## src/rtl/id_ex_stage_skid.sv

```systemverilog
// Pipeline register stage with a valid/ready handshake and a two-entry skid buffer.
// Flush empties both entries; controls are zeroed whenever an entry is invalid.
module id_ex_stage_skid #(
    parameter int DATA_W = 192,
    parameter int CTRL_W = 24
) (
    input  logic              Clk,
    input  logic              Reset,
    input  logic              Flush,
    input  logic              in_valid,
    output logic              in_ready,
    input  logic [DATA_W-1:0] in_data,
    input  logic [CTRL_W-1:0] in_ctrl,
    output logic              out_valid,
    input  logic              out_ready,
    output logic [DATA_W-1:0] out_data,
    output logic [CTRL_W-1:0] out_ctrl,
    output logic [1:0]        occupancy
);

    logic              skid_valid;
    logic [DATA_W-1:0] skid_data;
    logic [CTRL_W-1:0] skid_ctrl;

    logic              out_valid_n, skid_valid_n;
    logic [DATA_W-1:0] out_data_n, skid_data_n;
    logic [CTRL_W-1:0] out_ctrl_n, skid_ctrl_n;
    logic [1:0]        occupancy_n;
    logic              accept, drain, load_out;

    // Handshake: a transfer happens on a rising edge where valid and ready are both high;
    // in_ready comes only from registered state, so out_ready never reaches it combinationally.
    assign in_ready = !skid_valid;
    assign accept   = in_valid && in_ready && !Flush;
    assign drain    = out_valid && out_ready;
    assign load_out = !out_valid || drain;

    always_comb begin
        out_valid_n  = out_valid;
        out_data_n   = out_data;
        out_ctrl_n   = out_ctrl;
        skid_valid_n = skid_valid;
        skid_data_n  = skid_data;
        skid_ctrl_n  = skid_ctrl;
        if (Flush) begin
            // Data registers are held; only valids and controls are cleared.
            out_valid_n  = 1'b0;
            out_ctrl_n   = '0;
            skid_valid_n = 1'b0;
            skid_ctrl_n  = '0;
        end else if (load_out) begin
            if (skid_valid) begin
                out_valid_n = 1'b1;
                out_data_n  = skid_data;
                out_ctrl_n  = skid_ctrl;
                if (accept) begin
                    skid_data_n = in_data;
                    skid_ctrl_n = in_ctrl;
                end else begin
                    skid_valid_n = 1'b0;
                    skid_ctrl_n  = '0;
                end
            end else if (accept) begin
                out_valid_n = 1'b1;
                out_data_n  = in_data;
                out_ctrl_n  = in_ctrl;
            end else begin
                out_valid_n = 1'b0;
                out_ctrl_n  = '0;
            end
        end else if (accept) begin
            skid_valid_n = 1'b1;
            skid_data_n  = in_data;
            skid_ctrl_n  = in_ctrl;
        end
        occupancy_n = {1'b0, out_valid_n} + {1'b0, skid_valid_n};
    end

    always_ff @(posedge Clk) begin
        if (Reset) begin
            out_valid  <= 1'b0;
            out_data   <= '0;
            out_ctrl   <= '0;
            skid_valid <= 1'b0;
            skid_data  <= '0;
            skid_ctrl  <= '0;
            occupancy  <= 2'd0;
        end else begin
            out_valid  <= out_valid_n;
            out_data   <= out_data_n;
            out_ctrl   <= out_ctrl_n;
            skid_valid <= skid_valid_n;
            skid_data  <= skid_data_n;
            skid_ctrl  <= skid_ctrl_n;
            occupancy  <= occupancy_n;
        end
    end

endmodule
```

## config.mk

```make
export PLATFORM = asap7
export DESIGN_NAME = id_ex_stage_skid
export DESIGN_NICKNAME = d
export VERILOG_FILES = /design/src/rtl/id_ex_stage_skid.sv
export SDC_FILE = /design/constraint.sdc
export NUM_CORES = 1
export LEC_CHECK = 0
export ABC_AREA = 1
export BUFFER_PORTS_ARGS = -buffer_cell BUFx4_ASAP7_75t_R
export CAP_MARGIN = 10
export CELL_PAD_IN_SITES_DETAIL_PLACEMENT = 1
export CELL_PAD_IN_SITES_GLOBAL_PLACEMENT = 2
export CORE_MARGIN = 2
export CORE_UTILIZATION = 36
export CORNER = BC
export DETAILED_ROUTE_END_ITERATION = 8
export PLACE_DENSITY = 0.82
export RECOVER_POWER = 100
export SLEW_MARGIN = 10
export SYNTH_ARGS = -nofsm -noshare
export SYNTH_HDL_FRONTEND = slang
export SYNTH_SLANG_ARGS = --single-unit
```

## constraint.sdc

```tcl
# times in ps, capacitances in fF
create_clock -name Clk -period 250 [get_ports Clk]
set_input_delay 50 -clock Clk [delete_from_list [all_inputs] [get_ports Clk]]
set_output_delay 50 -clock Clk [all_outputs]
set_load 0.5 [all_outputs]
```

## asap7_excerpts/config.mk

```make
# From asap7/config.mk (excerpt)
# A value set with ?= is a default, which the design's own settings replace.
export DONT_USE_CELLS          = *x1p*_ASAP7* *xp*_ASAP7*
export DONT_USE_CELLS          += SDF* ICG*
export PLACE_DENSITY ?= 0.60
export MIN_ROUTING_LAYER       ?= M2
export MIN_CLK_ROUTING_LAYER   ?= M4
export MAX_ROUTING_LAYER       ?= M7
```

## asap7_excerpts/tech.lef

```lef
# From asap7/lef/asap7_tech_1x_201209.lef (excerpt)
LAYER M2
  TYPE ROUTING ;
  DIRECTION HORIZONTAL ;
  WIDTH 0.018 ;
  PITCH 0.045 0.036 ;
END M2
LAYER M3
  TYPE ROUTING ;
  DIRECTION VERTICAL ;
  PITCH 0.036 ;
  WIDTH 0.018 ;
END M3
LAYER M4
  TYPE ROUTING ;
  DIRECTION HORIZONTAL ;
  PITCH 0.048 ;
  WIDTH 0.024 ;
END M4
LAYER M5
  TYPE ROUTING ;
  DIRECTION VERTICAL ;
  PITCH 0.048 ;
  WIDTH 0.024 ;
END M5
LAYER M6
  TYPE ROUTING ;
  DIRECTION HORIZONTAL ;
  PITCH 0.064 ;
  WIDTH 0.032 ;
END M6
LAYER M7
  TYPE ROUTING ;
  DIRECTION VERTICAL ;
  PITCH 0.064 ;
  WIDTH 0.032 ;
  TYPE ROUTING ;
  DIRECTION VERTICAL ;
END M7
# From asap7/lef/asap7sc7p5t_28_R_1x_220121a.lef (excerpt)
SITE asap7sc7p5t
  CLASS CORE ;
  SIZE 0.054 BY 0.270 ;
END asap7sc7p5t
```

## asap7_excerpts/setRC.tcl

```tcl
# From asap7/setRC.tcl (excerpt)
# Resistance in kohm and capacitance in fF, per um of wire. Final timing uses extracted values instead.
set_layer_rc -layer M2 -resistance 4.62311E-02 -capacitance 1.84542E-01
set_layer_rc -layer M3 -resistance 3.63251E-02 -capacitance 1.53955E-01
set_layer_rc -layer M4 -resistance 2.03083E-02 -capacitance 1.89434E-01
set_layer_rc -layer M5 -resistance 1.93005E-02 -capacitance 1.71593E-01
set_layer_rc -layer M6 -resistance 1.18619E-02 -capacitance 1.76146E-01
set_layer_rc -layer M7 -resistance 1.25311E-02 -capacitance 1.47030E-01
set_wire_rc -signal -resistance 3.23151E-02 -capacitance 1.73323E-01
set_wire_rc -clock -resistance 5.13971E-02 -capacitance 1.44549E-01
```

## asap7_excerpts/cells.lib

```liberty
/* An excerpt, not the whole library; the values are those that the flow read. Cells: for some kinds
   of gate, the type with the most instances after synthesis of the first run. Some cells of the
   worst setup path after layout of the first run are included. Delay tables are given for some arcs
   of that path, cut to the rows and columns near its slews and loads. Units and nominal conditions,
   the same in each file, are given once. Everything else is left out. */
/* asap7/lib/NLDM/asap7sc7p5t_INVBUF_RVT_FF_nldm_220122.lib.gz */
library (asap7sc7p5t_INVBUF_RVT_FF_nldm_211120) {
  delay_model : table_lookup;
  capacitive_load_unit (1,ff);
  leakage_power_unit : "1pW";
  time_unit : "1ps";
  voltage_unit : "1V";
  input_threshold_pct_fall : 50;
  input_threshold_pct_rise : 50;
  nom_temperature : 0;
  nom_voltage : 0.77;
  output_threshold_pct_fall : 50;
  output_threshold_pct_rise : 50;
  slew_lower_threshold_pct_fall : 10;
  slew_lower_threshold_pct_rise : 10;
  slew_upper_threshold_pct_fall : 90;
  slew_upper_threshold_pct_rise : 90;
  operating_conditions (PVT_0P77V_0C) {
    process : 1;
    temperature : 0;
    voltage : 0.77;
  }
  lu_table_template (delay_template_7x7_x1) {
    variable_1 : input_net_transition;
    variable_2 : total_output_net_capacitance;
  }
  cell (BUFx6f_ASAP7_75t_R) {
    area : 0.1458;
    pin (Y) {
      direction : output;
      function : "A";
      timing () {
        related_pin : "A";
        timing_sense : positive_unate;
        timing_type : combinational;
        cell_fall (delay_template_7x7_x1) {
          index_1 ("20, 40, 80");
          index_2 ("5.76, 11.52, 23.04");
          values ( \
            "18.0847, 20.795, 25.6444", \
            "22.59, 25.426, 30.38", \
            "28.9333, 31.9833, 37.1106" \
          );
        }
      }
    }
    pin (A) {
      direction : input;
      capacitance : 1.33316;
      rise_capacitance : 1.33316;
      fall_capacitance : 1.32962;
    }
  }
  cell (INVx1_ASAP7_75t_R) {
    area : 0.04374;
    leakage_power () {
      value : 32.6162;
    }
    pin (Y) {
      direction : output;
      function : "!A";
      timing () {
        related_pin : "A";
        timing_sense : negative_unate;
        timing_type : combinational;
        cell_rise (delay_template_7x7_x1) {
          index_1 ("20, 40");
          index_2 ("1.44, 2.88");
          values ( \
            "11.5546, 16.0743", \
            "15.3862, 21.4407" \
          );
        }
      }
    }
    pin (A) {
      direction : input;
      capacitance : 0.683716;
      rise_capacitance : 0.683678;
      fall_capacitance : 0.683716;
    }
  }
}
/* asap7/lib/NLDM/asap7sc7p5t_OA_RVT_FF_nldm_211120.lib.gz */
library (asap7sc7p5t_OA_RVT_FF_nldm_211120) {
  lu_table_template (delay_template_7x7_x1) {
    variable_1 : input_net_transition;
    variable_2 : total_output_net_capacitance;
  }
  cell (OA21x2_ASAP7_75t_R) {
    area : 0.10206;
    pin (Y) {
      direction : output;
      function : "(A1 * B) + (A2 * B)";
      timing () {
        related_pin : "A1";
        timing_sense : positive_unate;
        timing_type : combinational;
        cell_rise (delay_template_7x7_x1) {
          index_1 ("10, 20, 40");
          index_2 ("1.44, 2.88, 5.76");
          values ( \
            "17.2546, 19.8084, 24.1784", \
            "20.0816, 22.6091, 26.9702", \
            "24.225, 26.8158, 31.2289" \
          );
        }
      }
    }
    pin (A1) {
      direction : input;
      capacitance : 0.618357;
      rise_capacitance : 0.61012;
      fall_capacitance : 0.618357;
    }
    pin (A2) {
      direction : input;
      capacitance : 0.64849;
      rise_capacitance : 0.64849;
      fall_capacitance : 0.648421;
    }
    pin (B) {
      direction : input;
      capacitance : 0.636321;
      rise_capacitance : 0.636321;
      fall_capacitance : 0.629252;
    }
  }
  cell (OAI21x1_ASAP7_75t_R) {
    area : 0.11664;
    leakage_power () {
      value : 91.5746;
    }
    pin (Y) {
      direction : output;
      function : "(!A1 * !A2) + (!B)";
    }
    pin (A1) {
      direction : input;
      capacitance : 1.23921;
      rise_capacitance : 1.23921;
      fall_capacitance : 1.22492;
    }
    pin (A2) {
      direction : input;
      capacitance : 1.07892;
      rise_capacitance : 1.07761;
      fall_capacitance : 1.07892;
    }
    pin (B) {
      direction : input;
      capacitance : 1.37889;
      rise_capacitance : 1.37827;
      fall_capacitance : 1.37889;
    }
  }
}
/* asap7/lib/NLDM/asap7sc7p5t_SIMPLE_RVT_FF_nldm_211120.lib.gz */
library (asap7sc7p5t_SIMPLE_RVT_FF_nldm_250407) {
  lu_table_template (delay_template_7x7) {
    variable_1 : input_net_transition;
    variable_2 : total_output_net_capacitance;
  }
  cell (AND2x2_ASAP7_75t_R) {
    area : 0.08748;
    cell_leakage_power : 91.3895;
    leakage_power () {
      value : 91.3895;
    }
    pin (Y) {
      direction : output;
      function : "(A * B)";
      timing () {
        related_pin : "A";
        timing_sense : positive_unate;
        timing_type : combinational;
        cell_fall (delay_template_7x7) {
          index_1 ("40, 80, 160, 320");
          index_2 ("1.44, 2.88");
          values ( \
            "25.0816, 27.4386", \
            "32.54, 35.0937", \
            "43.3031, 46.1448", \
            "59.4116, 62.6412" \
          );
        }
      }
    }
    pin (A) {
      direction : input;
      capacitance : 0.565527;
      rise_capacitance : 0.565527;
      fall_capacitance : 0.554236;
    }
    pin (B) {
      direction : input;
      capacitance : 0.577011;
      rise_capacitance : 0.576139;
      fall_capacitance : 0.577011;
    }
  }
  cell (NOR2x1_ASAP7_75t_R) {
    area : 0.08748;
    cell_leakage_power : 45.8729;
    leakage_power () {
      value : 45.8729;
    }
    pin (Y) {
      direction : output;
      function : "(!A * !B)";
    }
    pin (A) {
      direction : input;
      capacitance : 1.08944;
      rise_capacitance : 1.05275;
      fall_capacitance : 1.08944;
    }
    pin (B) {
      direction : input;
      capacitance : 1.10419;
      rise_capacitance : 1.10419;
      fall_capacitance : 1.10223;
    }
  }
}
/* asap7/lib/NLDM/asap7sc7p5t_SEQ_RVT_FF_nldm_220123.lib */
library (asap7sc7p5t_SEQ_RVT_FF_nldm_220123) {
  lu_table_template (delay_template_7x7) {
    variable_1 : input_net_transition;
    variable_2 : total_output_net_capacitance;
  }
  cell (DFFHQNx1_ASAP7_75t_R) {
    area : 0.2916;
    leakage_power () {
      value : 150.698;
    }
    pin (QN) {
      direction : output;
      function : "IQN";
    }
    pin (CLK) {
      direction : input;
      capacitance : 0.52201;
      rise_capacitance : 0.517449;
      fall_capacitance : 0.52201;
    }
    pin (D) {
      direction : input;
      capacitance : 0.62135;
      rise_capacitance : 0.62135;
      fall_capacitance : 0.619256;
    }
    ff (IQN,IQNN) {
      clocked_on : "CLK";
      next_state : "!D";
    }
  }
  cell (DFFHQNx3_ASAP7_75t_R) {
    area : 0.32076;
    pin (QN) {
      direction : output;
      function : "IQN";
      timing () {
        related_pin : "CLK";
        timing_sense : non_unate;
        timing_type : rising_edge;
        cell_fall (delay_template_7x7) {
          index_1 ("10, 20");
          index_2 ("5.76, 11.52, 23.04");
          values ( \
            "56.0784, 64.429, 77.0307", \
            "58.8273, 67.1793, 79.7628" \
          );
        }
      }
    }
    pin (CLK) {
      direction : input;
      capacitance : 0.522174;
      rise_capacitance : 0.518012;
      fall_capacitance : 0.522174;
    }
    pin (D) {
      direction : input;
      capacitance : 0.621641;
      rise_capacitance : 0.621641;
      fall_capacitance : 0.619516;
    }
    ff (IQN,IQNN) {
      clocked_on : "CLK";
      next_state : "!D";
    }
  }
}
```

== Use of the excerpt's cells after synthesis of the first run ==
Instances and area
  NOR2x1: count 579, total area 50.651 µm²
  DFFHQNx1: count 435, total area 126.846 µm²
  AND2x2: count 385, total area 33.680 µm²
  OAI21x1: count 384, total area 44.790 µm²
  INVx1: count 247, total area 10.804 µm²
  BUFx6f: count 2, total area 0.292 µm²
  OA21x2: count 1, total area 0.102 µm²
  types not in the excerpt (15): count 533, total area 49.893 µm²
  total: count 2566, total area 317.057 µm²

== Slew, load and delay along the final worst setup path of the first run ==
Extracted parasitics: loads include the wires, and delays are computed at the effective capacitance, not at the whole load.
Launch
  kind: reg-to-reg
  clock arrival at the launching flip-flop: 72.3 ps
Arcs
  DFFHQNx3: pins CLK->QN, edges rise->fall, input wire delay 0.0 ps, input transition 13.6 ps, fanout 4, output load 6.40 fF, cell delay 57.6 ps
  INVx1: pins A->Y, edges fall->rise, input wire delay 1.0 ps, input transition 29.7 ps, fanout 3, output load 2.17 fF, cell delay 16.0 ps
  OA21x2: pins A1->Y, edges rise->rise, input wire delay 0.2 ps, input transition 20.4 ps, fanout 2, output load 2.40 fF, cell delay 21.8 ps
  NAND2x1: pins B->Y, edges rise->fall, input wire delay 0.2 ps, input transition 11.7 ps, fanout 4, output load 6.23 fF, cell delay 17.8 ps
  BUFx6f: pins A->Y, edges fall->fall, input wire delay 1.7 ps, input transition 32.9 ps, fanout 8, output load 7.40 fF, cell delay 20.9 ps
  BUFx4f: pins A->Y, edges fall->fall, input wire delay 2.4 ps, input transition 13.6 ps, fanout 33, output load 33.61 fF, cell delay 20.0 ps
  AND2x2: pins A->Y, edges fall->fall, input wire delay 26.4 ps, input transition 91.6 ps, fanout 1, output load 1.35 fF, cell delay 33.9 ps
  NOR2x1: pins A->Y, edges fall->rise, input wire delay 0.1 ps, input transition 9.7 ps, fanout 1, output load 0.77 fF, cell delay 8.2 ps
At the end point
  arrival: 300.5 ps
  required time: 315.3 ps
  setup slack: 14.7 ps

==> results of run 1 <==
-- synth_stat cells (all sizes together) --
cell	count
AND2	385
AND3	1
AO21	192
AOI21	50
AOI22	24
BUF	188
DFFHQN	435
INV	249
NAND2	52
NAND3	24
NOR2	580
OA21	1
OAI21	384
OR3	1
-- per-stage QoR --
step	util	power, mW	hold WS (ps)
floorplan	-	3.56	45.8
global placement	0.418	3.95	46.6
detailed placement	0.418	3.96	47.3
CTS	0.456	6.26	0.0690
global route	0.456	6.37	0.0439
finish	0.456	6.21	5.45
-- power breakdown --
part	total (mW)	internal, mW	switching (mW)
clock	2.23	1.24	0.989
combinational	1.16	0.633	0.524
sequential	2.82	2.76	0.0614
total	6.21	4.63	1.57
-- layer usage --
metal / track usage / vias to the layer above / wire (um)
M2: 0.186 / 12400 / 3200
M7: 0 / - / 0
M3: 0.178 / 921 / 3990
M6: 0.0000534 / 0 / 0
M5: 0.0252 / 4 / 413
M1: - / 9282 / -
M4: 0.0306 / 332 / 698
-- registers in the layout (all words and copies together), names as in the netlist --
signal / flops
out_ctrl: 24
skid_data: 192
out_valid: 1
occupancy: 2
out_data: 192
skid_ctrl: 24
-- worst paths after layout --
check,start,endpoint,slack [ps],depth (start not counted)
max,occupancy[1],out_data[107],15,7
min,in_data[126],skid_data[126],5,4
max reg2reg,occupancy[1],out_data[107],15,7
min reg2reg,skid_ctrl[23],out_ctrl[23],40,3
-- logic make-up after synthesis --
kind of cell    Yosys count
compound gates          651
buf+inv                 437
flops                   435
simple gates           1043
-- area by class of cell --
class	count	share of cell area
clock buffer	40	0.0274
clock inverter	5	0.00176
multi-input combinational	1694	0.414
timing repair buffer	813	0.190
inverter	249	0.0276
tap	273	0.0201
sequential	435	0.320
-- critical path, delay by kind of cell (launching register included) --
| kind | cells | cell delay [ps] |
|---|---|---|
| simple gates | 3 | 60 |
| flops | 1 | 58 |
| buf+inv | 3 | 57 |
| compound gates | 1 | 22 |
-- timing repair --
action	CTS	global route
gates resized for setup	4	0
hold buffers	295	0
setup endpoints to repair	1	0
hold endpoints to repair	243	0
==> impl_metrics.xml, run 1 <==
<?xml version="1.0" encoding="UTF-8"?>
<metrics>
  <group name="synthesis">
    <metric name="synth.largest_area_cell" unit="">DFFHQNx1_ASAP7_75t_R</metric>
    <metric name="yosys.area_share.simple" unit="">0.294</metric>
    <metric name="synthesis.instances" unit="">2566</metric>
    <metric name="synth-seq-cells" unit="">435</metric>
    <metric name="synth_xor_area_frac" unit="">0</metric>
    <metric name="yosysWarnings" unit="">1</metric>
    <metric name="synth.top_cells.by_area" unit="">DFFHQNx1_ASAP7_75t_R 40%, NOR2x1_ASAP7_75t_R 16%, OAI21x1_ASAP7_75t_R 14%</metric>
    <metric name="synth_area_per_cell" unit="um2">0.124</metric>
    <metric name="syn_area" unit="um2">317</metric>
    <metric name="synth_comb_area_leader" unit="">simple AND/OR/NAND/NOR gates</metric>
    <metric name="synthesis.nets" unit="">2787</metric>
    <metric name="synth_cell_types" unit="">22</metric>
    <metric name="post-synth-top-area-fraction" unit="">0.400</metric>
    <metric name="synth-seq-area-share" unit="">0.400</metric>
    <metric name="synth_compound_gate_area_share" unit="">0.224</metric>
    <metric name="synthAdderAreaFrac" unit="">0</metric>
  </group>
  <group name="clock_network">
    <metric name="cts_made_buffers" unit="">25</metric>
    <metric name="cts.sinks" unit="">435</metric>
    <metric name="cts_root_buf" unit="">BUFx8_ASAP7_75t_R</metric>
    <metric name="clkLatencyLatePin" unit="ps">78</metric>
    <metric name="h-tree-depth" unit="">1</metric>
    <metric name="worst_setup_hold_path_clk_slew" unit="ps">15</metric>
    <metric name="cts_setup_buffers" unit="">0</metric>
    <metric name="clock_tree_from_tritoncts" unit="">done</metric>
    <metric name="cts_buffer_depth" unit="">3</metric>
  </group>
  <group name="grt">
    <metric name="global_route.usage.total" unit="">0.0863</metric>
    <metric name="grt_start_max_net_pins" unit="">75</metric>
    <metric name="grt_overflow_total" unit="">0</metric>
    <metric name="grt_pass1_wl" unit="um">12800</metric>
    <metric name="grt_pass1_vias" unit="">23200</metric>
  </group>
  <group name="floorplan">
    <metric name="rows" unit="">109</metric>
    <metric name="ports_placed_on_the_boundary" unit="">441</metric>
    <metric name="dieWidth" unit="um">33.7</metric>
    <metric name="design.core.area" unit="um2">871</metric>
    <metric name="initial_core_util" unit="">0.364</metric>
    <metric name="dieArea" unit="um2">1130</metric>
    <metric name="die_y" unit="um">33.7</metric>
  </group>
  <group name="finish">
    <metric name="layout.cells.most_common_list" unit="">579 x NOR2x1_ASAP7_75t_R, 440 x BUFx4_ASAP7_75t_R, 434 x DFFHQNx1_ASAP7_75t_R</metric>
    <metric name="antennaDiodeCount" unit="">0</metric>
    <metric name="drive_gt1_frac" unit="">0.386</metric>
    <metric name="layout.cells.most_common" unit="">NOR2x1_ASAP7_75t_R</metric>
    <metric name="postLayoutCellArea" unit="um2">397</metric>
    <metric name="layout-area-overhead-vs-synth" unit="%">25.1</metric>
    <metric name="final.fill_count" unit="">5671</metric>
    <metric name="multi_input_comb_area" unit="um2">164</metric>
    <metric name="num-nets-final" unit="">3439</metric>
    <metric name="final_cell_count_no_fill" unit="">3509</metric>
    <metric name="regArea" unit="um2">127</metric>
  </group>
  <group name="sta">
    <metric name="worst-slew-pin-transition" unit="ps">161</metric>
    <metric name="timing.setup.tns" unit="ps">0</metric>
    <metric name="rsz0062_at_grt" unit="">no</metric>
    <metric name="relative_slew_slack" unit="">0.496</metric>
    <metric name="setup_viol" unit="">0</metric>
    <metric name="timing.final.crit_share" unit="">0.941</metric>
    <metric name="fin_skew" unit="ps">10.1</metric>
    <metric name="finalCriticalPeriod" unit="ps">235</metric>
    <metric name="maxClockFrequency" unit="GHz">4.25</metric>
    <metric name="drv_slew" unit="">0</metric>
    <metric name="setup_slack" unit="ps">14.7</metric>
    <metric name="final-hold-violation-count" unit="">0</metric>
  </group>
  <group name="drt">
    <metric name="dr_total_vias" unit="">22900</metric>
    <metric name="finalWirelength" unit="um">8310</metric>
    <metric name="route.detailed.drc" unit="">0</metric>
    <metric name="dr.first_iter.drc_count" unit="">320</metric>
    <metric name="postRouteAntennaNets" unit="">0</metric>
    <metric name="detail_route.wl_per_cell" unit="um">2.37</metric>
    <metric name="first_pass_iters" unit="">4</metric>
    <metric name="route.detailed.vias_per_inst" unit="">6.52</metric>
  </group>
  <group name="placement">
    <metric name="detailed_place_hpwl" unit="um">6100</metric>
    <metric name="portBuffers" unit="">440</metric>
    <metric name="place.gp.congestion" unit="">0.552</metric>
    <metric name="placement.setup.worst_slack" unit="ps">27.4</metric>
    <metric name="placedInstanceArea" unit="um2">364</metric>
    <metric name="place.detailed.instances" unit="">3169</metric>
  </group>
  <group name="power">
    <metric name="power-per-cell-area" unit="nW/um2">15600</metric>
    <metric name="p_leak" unit="nW">245</metric>
    <metric name="vdd_ir_drop_max" unit="mV">7.65</metric>
  </group>
  <group name="worst_setup_path">
    <metric name="highest_delay_cell_along_the_critical_path" unit="">DFFHQNx3_ASAP7_75t_R</metric>
    <metric name="worst_ep_required_time" unit="ps">315</metric>
    <metric name="cp_cell_sequence" unit="">INVx1 &gt; OA21x2 &gt; NAND2x1 &gt; BUFx6f &gt; BUFx4f &gt; AND2x2 &gt; NOR2x1</metric>
    <metric name="critical_path.startpoint_type" unit="">flip-flop</metric>
    <metric name="critical_path.max_fanout" unit="">33</metric>
    <metric name="worst-endpoint-arrival" unit="ps">301</metric>
    <metric name="crit_path_max_incr_delay" unit="ps">58</metric>
    <metric name="end_kind" unit="">flip-flop</metric>
    <metric name="critical_path_class" unit="">reg -&gt; reg</metric>
  </group>
  <group name="job">
    <metric name="timing.max_cap.violations" unit="">0</metric>
  </group>
  <group name="run_status">
    <metric name="status" unit="">completed</metric>
  </group>
  <group name="worst_hold_path">
    <metric name="worst_hold_path_type" unit="">in -&gt; reg</metric>
  </group>
</metrics>
(Power assumes the default switching activity.)
==> run 2: changes to the inputs <==
- clock period: 250 -> 270 ps (I/O delays scaled with it)
==> impl_metrics.xml, run 2 (synthesis results as in run 1) <==
<?xml version="1.0" encoding="UTF-8"?>
<metrics>
  <group name="sta">
    <metric name="worst-slew-pin-transition" unit="ps">163</metric>
    <metric name="rsz0062_at_grt" unit="">no</metric>
    <metric name="maxClockFrequency" unit="GHz">3.89</metric>
    <metric name="relative_slew_slack" unit="">0.489</metric>
    <metric name="fin_skew" unit="ps">12.7</metric>
    <metric name="drv_slew" unit="">0</metric>
    <metric name="setup_viol" unit="">0</metric>
    <metric name="final-hold-violation-count" unit="">0</metric>
    <metric name="timing.setup.tns" unit="ps">0</metric>
    <metric name="finalCriticalPeriod" unit="ps">257</metric>
    <metric name="timing.final.crit_share" unit="">0.953</metric>
  </group>
  <group name="drt">
    <metric name="route.detailed.vias_per_inst" unit="">6.57</metric>
    <metric name="postRouteAntennaNets" unit="">0</metric>
    <metric name="detail_route.wl_per_cell" unit="um">2.41</metric>
    <metric name="finalWirelength" unit="um">8390</metric>
    <metric name="dr.first_iter.drc_count" unit="">339</metric>
    <metric name="route.detailed.drc" unit="">0</metric>
    <metric name="dr_total_vias" unit="">22800</metric>
    <metric name="first_pass_iters" unit="">4</metric>
  </group>
  <group name="worst_setup_path">
    <metric name="critical_path_class" unit="">reg -&gt; reg</metric>
    <metric name="critical_path.startpoint_type" unit="">flip-flop</metric>
    <metric name="worst_ep_required_time" unit="ps">329</metric>
    <metric name="critical_path.max_fanout" unit="">60</metric>
    <metric name="reg2reg_setup_slack" unit="ps">13</metric>
    <metric name="end_kind" unit="">flip-flop</metric>
    <metric name="worst-endpoint-arrival" unit="ps">316</metric>
  </group>
  <group name="placement">
    <metric name="place.gp.congestion" unit="">0.564</metric>
    <metric name="placedInstanceArea" unit="um2">365</metric>
    <metric name="detailed_place_hpwl" unit="um">6250</metric>
    <metric name="portBuffers" unit="">440</metric>
  </group>
  <group name="finish">
    <metric name="regArea" unit="um2">127</metric>
    <metric name="num-nets-final" unit="">3406</metric>
    <metric name="antennaDiodeCount" unit="">0</metric>
    <metric name="largest_registers" unit="">out_data x192, skid_data x192</metric>
    <metric name="multi_input_comb_area" unit="um2">164</metric>
    <metric name="finalCoreUtilization" unit="">0.452</metric>
    <metric name="layout.cells.most_common" unit="">NOR2x1_ASAP7_75t_R</metric>
    <metric name="layout-area-overhead-vs-synth" unit="%">24.2</metric>
    <metric name="final.fill_count" unit="">5678</metric>
    <metric name="postLayoutCellArea" unit="um2">394</metric>
    <metric name="drive_gt1_frac" unit="">0.380</metric>
    <metric name="layout.cells.most_common_list" unit="">579 x NOR2x1_ASAP7_75t_R, 440 x BUFx4_ASAP7_75t_R, 434 x DFFHQNx1_ASAP7_75t_R</metric>
  </group>
  <group name="floorplan">
    <metric name="die_y" unit="um">33.7</metric>
    <metric name="initial_core_util" unit="">0.364</metric>
    <metric name="ports_placed_on_the_boundary" unit="">441</metric>
    <metric name="rows" unit="">109</metric>
    <metric name="dieWidth" unit="um">33.7</metric>
    <metric name="dieArea" unit="um2">1130</metric>
    <metric name="design.core.area" unit="um2">871</metric>
  </group>
  <group name="run_status">
    <metric name="status" unit="">completed</metric>
  </group>
  <group name="grt">
    <metric name="grt_overflow_total" unit="">0</metric>
    <metric name="grt_pass1_vias" unit="">22900</metric>
    <metric name="global_route.usage.total" unit="">0.0871</metric>
    <metric name="grt_start_max_net_pins" unit="">61</metric>
    <metric name="grt_pass1_wl" unit="um">12900</metric>
  </group>
  <group name="clock_network">
    <metric name="cts_buffer_depth" unit="">3</metric>
    <metric name="cts_made_buffers" unit="">25</metric>
    <metric name="worst_setup_hold_path_clk_slew" unit="ps">15</metric>
    <metric name="cts_root_buf" unit="">BUFx8_ASAP7_75t_R</metric>
    <metric name="h-tree-depth" unit="">1</metric>
    <metric name="clkLatencyLatePin" unit="ps">81</metric>
    <metric name="cts.sinks" unit="">435</metric>
    <metric name="clock_tree_from_tritoncts" unit="">done</metric>
  </group>
  <group name="power">
    <metric name="power.sequential.fraction" unit="">0.455</metric>
    <metric name="power.combinational.fraction" unit="">0.185</metric>
    <metric name="power-per-cell-area" unit="nW/um2">14600</metric>
    <metric name="switching_share_of_total_power" unit="">0.254</metric>
    <metric name="p_leak" unit="nW">242</metric>
    <metric name="netsw" unit="mW">1.46</metric>
    <metric name="vdd_ir_drop_max" unit="mV">6.08</metric>
    <metric name="cellInternalPower" unit="mW">4.29</metric>
    <metric name="power.clock.fraction" unit="">0.361</metric>
  </group>
  <group name="job">
    <metric name="timing.max_cap.violations" unit="">0</metric>
  </group>
  <group name="worst_hold_path">
    <metric name="worst_hold_path_type" unit="">in -&gt; reg</metric>
  </group>
</metrics>
==> run 2: power groups by stage <==
stage	combinational (mW)	clock (mW)	sequential, mW
2_1_floorplan	0.613	0	2.68
3_3_place_gp	0.974	0	2.69
3_5_place_dp	0.983	0	2.69
4_1_cts	1.07	2.11	2.61
5_1_grt	1.11	2.17	2.61
6_report	1.06	2.07	2.61
==> run 2: repair_timing <==
| item | CTS | global route |
|---|---|---|
| setup buffers | 1 | 0 |
| hold buffers | 253 | 1 |
| resized for setup | 0 | 1 |
| endpoints found under the setup margin | 1 | 2 |
| hold endpoints to repair | 259 | 1 |
| pin swaps | 0 | 0 |
==> run 2: final cells by class <==
class	count	share of cell area
Clock inverter	4	0.00107
Inverter	249	0.0278
Clock buffer	41	0.0278
Sequential cell	435	0.322
Tap cell	273	0.0202
Multi-Input combinational cell	1694	0.417
Timing Repair Buffer	780	0.184
==> run 2: per-stage QoR <==
stage	total power [mW]	hold WS, ps	setup WS, ps	instances
floorplan	3.29	45.8	71.4	2566
global placement	3.66	46.6	25.8	3177
detailed placement	3.67	47.1	26.0	3177
CTS	5.79	0.0230	2.44	3476
global route	5.90	0.925	0.820	3476
finish	5.74	5.89	12.7	3476
==> run 2: worst paths after layout <==
| kind | end | cells past startpoint | startpoint |
|---|---|---|---|
| setup / recovery | out_data[121] | 7 | occupancy[1] |
| hold / removal | skid_data[163] | 3 | in_data[163] |
| setup reg to reg | out_data[121] | 7 | occupancy[1] |
| hold reg to reg | out_ctrl[1] | 3 | skid_ctrl[1] |
==> run 2: metal layers <==
layer | routed length (um) | global-route usage
M2 | 3260 | 0.189
M3 | 4050 | 0.180
M4 | 677 | 0.0305
M5 | 402 | 0.0236
M6 | 1 | 0.000107
M7 | 0 | 0
==> run 2: worst max-delay path, stage by stage, from the launching register on <==
cell and delay [ps]:
DFFHQNx3_ASAP7_75t_R 51, BUFx3_ASAP7_75t_R 23, INVx2_ASAP7_75t_R 10, OA21x2_ASAP7_75t_R 21, NAND2x2_ASAP7_75t_R 14, BUFx6f_ASAP7_75t_R 20
AND2x2_ASAP7_75t_R 43, NOR2x1_ASAP7_75t_R 8
==> run 3: changes to the inputs <==
- CORE_UTILIZATION: 36 -> 37
- CTS_BUF_LIST: not set -> BUFx4_ASAP7_75t_R
- PLACE_DENSITY: 0.82 -> 0.83
==> impl_metrics.xml, run 3 (synthesis results as in run 1) <==
<?xml version="1.0" encoding="UTF-8"?>
<metrics>
  <group name="run_status">
    <metric name="status" unit="">completed</metric>
  </group>
  <group name="finish">
    <metric name="largest_registers" unit="">out_data x192, skid_data x192</metric>
    <metric name="regArea" unit="um2">127</metric>
    <metric name="layout.cells.most_common" unit="">NOR2x1_ASAP7_75t_R</metric>
    <metric name="multi_input_comb_area" unit="um2">164</metric>
    <metric name="num-nets-final" unit="">3534</metric>
    <metric name="final.fill_count" unit="">5787</metric>
    <metric name="drive_gt1_frac" unit="">0.410</metric>
    <metric name="finalCoreUtilization" unit="">0.475</metric>
    <metric name="layout-area-overhead-vs-synth" unit="%">26.5</metric>
    <metric name="postLayoutCellArea" unit="um2">401</metric>
    <metric name="layout.cells.most_common_list" unit="">579 x NOR2x1_ASAP7_75t_R, 566 x BUFx4_ASAP7_75t_R, 434 x DFFHQNx1_ASAP7_75t_R</metric>
    <metric name="final_cell_count_no_fill" unit="">3636</metric>
    <metric name="antennaDiodeCount" unit="">0</metric>
  </group>
  <group name="clock_network">
    <metric name="cts.sinks" unit="">435</metric>
    <metric name="cts_buffer_depth" unit="">3</metric>
    <metric name="worst_setup_hold_path_clk_slew" unit="ps">14</metric>
    <metric name="clkLatencyLatePin" unit="ps">78</metric>
    <metric name="cts_made_buffers" unit="">79</metric>
    <metric name="clock_tree_from_tritoncts" unit="">done</metric>
    <metric name="cts_setup_buffers" unit="">0</metric>
    <metric name="h-tree-depth" unit="">3</metric>
    <metric name="cts_root_buf" unit="">BUFx4_ASAP7_75t_R</metric>
  </group>
  <group name="power">
    <metric name="finalPower" unit="mW">5.74</metric>
    <metric name="p_leak" unit="nW">243</metric>
    <metric name="power-per-cell-area" unit="nW/um2">14300</metric>
    <metric name="vdd_ir_drop_max" unit="mV">3.42</metric>
  </group>
  <group name="worst_setup_path">
    <metric name="critPathBufInv" unit="">3</metric>
    <metric name="critical_path.startpoint_type" unit="">flip-flop</metric>
    <metric name="highest_delay_cell_along_the_critical_path" unit="">DFFHQNx3_ASAP7_75t_R</metric>
    <metric name="r2r_cells" unit="">7</metric>
    <metric name="worst_ep_required_time" unit="ps">336</metric>
    <metric name="reg2reg_setup_slack" unit="ps">11</metric>
    <metric name="regToRegEndpoint" unit="">out_data[38]</metric>
    <metric name="end_kind" unit="">flip-flop</metric>
    <metric name="worst-endpoint-arrival" unit="ps">325</metric>
    <metric name="cp_cell_sequence" unit="">INVx1 &gt; OA21x2 &gt; NAND2x2 &gt; BUFx3 &gt; BUFx3 &gt; AND2x2 &gt; NOR2x1</metric>
    <metric name="timing.rr.start" unit="">occupancy[1]</metric>
    <metric name="launch_point_of_the_worst_path" unit="">occupancy[1]</metric>
    <metric name="crit_path_max_incr_delay" unit="ps">61</metric>
    <metric name="cp_endpoint" unit="">out_data[38]</metric>
    <metric name="critical-path-top-delay-family" unit="">buffers and inverters</metric>
    <metric name="crit_cells" unit="">7</metric>
    <metric name="critical_path_class" unit="">reg -&gt; reg</metric>
    <metric name="critical_path.max_fanout" unit="">39</metric>
    <metric name="critical_path.most_common_cell" unit="">BUFx3_ASAP7_75t_R</metric>
  </group>
  <group name="drt">
    <metric name="first_pass_iters" unit="">6</metric>
    <metric name="finalWirelength" unit="um">8490</metric>
    <metric name="dr.first_iter.drc_count" unit="">357</metric>
    <metric name="dr_total_vias" unit="">23600</metric>
    <metric name="route.detailed.vias_per_inst" unit="">6.50</metric>
    <metric name="route.detailed.drc" unit="">0</metric>
    <metric name="detail_route.wl_per_cell" unit="um">2.34</metric>
    <metric name="postRouteAntennaNets" unit="">0</metric>
  </group>
  <group name="floorplan">
    <metric name="dieWidth" unit="um">33.3</metric>
    <metric name="initial_core_util" unit="">0.376</metric>
    <metric name="die_y" unit="um">33.3</metric>
    <metric name="rows" unit="">107</metric>
    <metric name="dieArea" unit="um2">1110</metric>
    <metric name="ports_placed_on_the_boundary" unit="">441</metric>
    <metric name="design.core.area" unit="um2">844</metric>
  </group>
  <group name="sta">
    <metric name="finalCriticalPeriod" unit="ps">259</metric>
    <metric name="drv_slew" unit="">0</metric>
    <metric name="maxClockFrequency" unit="GHz">3.86</metric>
    <metric name="final-hold-violation-count" unit="">0</metric>
    <metric name="setup_viol" unit="">0</metric>
    <metric name="relative_slew_slack" unit="">0.206</metric>
    <metric name="rsz0062_at_grt" unit="">no</metric>
    <metric name="timing.final.crit_share" unit="">0.958</metric>
    <metric name="fin_skew" unit="ps">5.34</metric>
    <metric name="timing.setup.tns" unit="ps">0</metric>
    <metric name="worst-slew-pin-transition" unit="ps">254</metric>
  </group>
  <group name="placement">
    <metric name="place.detailed.instances" unit="">3172</metric>
    <metric name="detailed_place_hpwl" unit="um">6150</metric>
    <metric name="portBuffers" unit="">440</metric>
    <metric name="placedInstanceArea" unit="um2">365</metric>
    <metric name="place.gp.congestion" unit="">0.552</metric>
  </group>
  <group name="grt">
    <metric name="grt_pass1_wl" unit="um">13100</metric>
    <metric name="global_route.usage.total" unit="">0.0909</metric>
    <metric name="grt_overflow_total" unit="">0</metric>
    <metric name="grt_pass1_vias" unit="">24100</metric>
    <metric name="grt_start_max_net_pins" unit="">74</metric>
  </group>
  <group name="job">
    <metric name="timing.max_cap.violations" unit="">0</metric>
  </group>
  <group name="worst_hold_path">
    <metric name="whs_path_depth" unit="">4</metric>
    <metric name="worst_hold_path_type" unit="">in -&gt; reg</metric>
    <metric name="worst_hold_startpoint" unit="">in_data[61]</metric>
  </group>
</metrics>
==> run 3: cell count changes in the layout (fill, tap and decap cells not counted), moves of 3 or more <==
cell	previous run	this run
BUFx4_ASAP7_75t_R	440	566
BUFx24_ASAP7_75t_R	4	0
BUFx6f_ASAP7_75t_R	27	32
BUFx16f_ASAP7_75t_R	22	0
INVx2_ASAP7_75t_R	3	8
BUFx3_ASAP7_75t_R	32	25
BUFx12_ASAP7_75t_R	6	0
BUFx2_ASAP7_75t_R	284	357
BUFx4f_ASAP7_75t_R	3	0
BUFx8_ASAP7_75t_R	3	0
==> run 3: what timing repair did <==
| action | CTS | global route |
|---|---|---|
| gates resized for setup | 1 | 1 |
| pin swaps | 0 | 0 |
| setup endpoints to repair | 1 | 1 |
| hold buffers | 315 | 13 |
| endpoints found under the hold margin | 242 | 13 |
==> run 3: where the power goes <==
group	switching, mW	internal, mW
clock network	0.939	1.11
registers	0.0563	2.56
logic	0.491	0.590
==> run 3: area by class of cell <==
class                   count  area share
well taps                 268      0.0195
multi-input cells        1694       0.409
flip-flops and latches    435       0.316
inverters                 249      0.0273
clock inverters            10     0.00164
repair buffers            854       0.194
clock buffers             126      0.0321
==> run 3: worst min path at each step <==
stage / to / slack [ps]
2_1_floorplan: out_ctrl[0] / 46
3_3_place_gp: out_ctrl[22] / 47
3_5_place_dp: out_ctrl[18] / 48
4_1_cts: skid_data[120] / 0.03
5_1_grt: skid_data[152] / 0.08
6_report: skid_data[61] / 8
==> run 3: stage by stage <==
step	setup WS [ps]	hold slack, ps
global placement	34.4	46.7
CTS	6.02	0.0291
floorplan	71.4	45.8
finish	11.2	8.47
detailed placement	29.9	47.5
global route	5.75	0.0756
==> run 3: worst register-to-register path: cells and delay by family, from the launching register on <==
kind,cells,stage delay [ps]
AO/OA/AOI/OAI,1,24
buffers and inverters,3,100
flip-flops,1,61
AND/OR/NAND/NOR,3,64
==> run 3: layer usage <==
metal | vias up | track usage | wire length [um]
M5 | 0 | 0.0293 | 456
M2 | 12700 | 0.187 | 3170
M7 | - | 0 | 0
M6 | 0 | 0 | 0
M3 | 1003 | 0.186 | 4080
M4 | 391 | 0.0404 | 785
M1 | 9509 | - | -
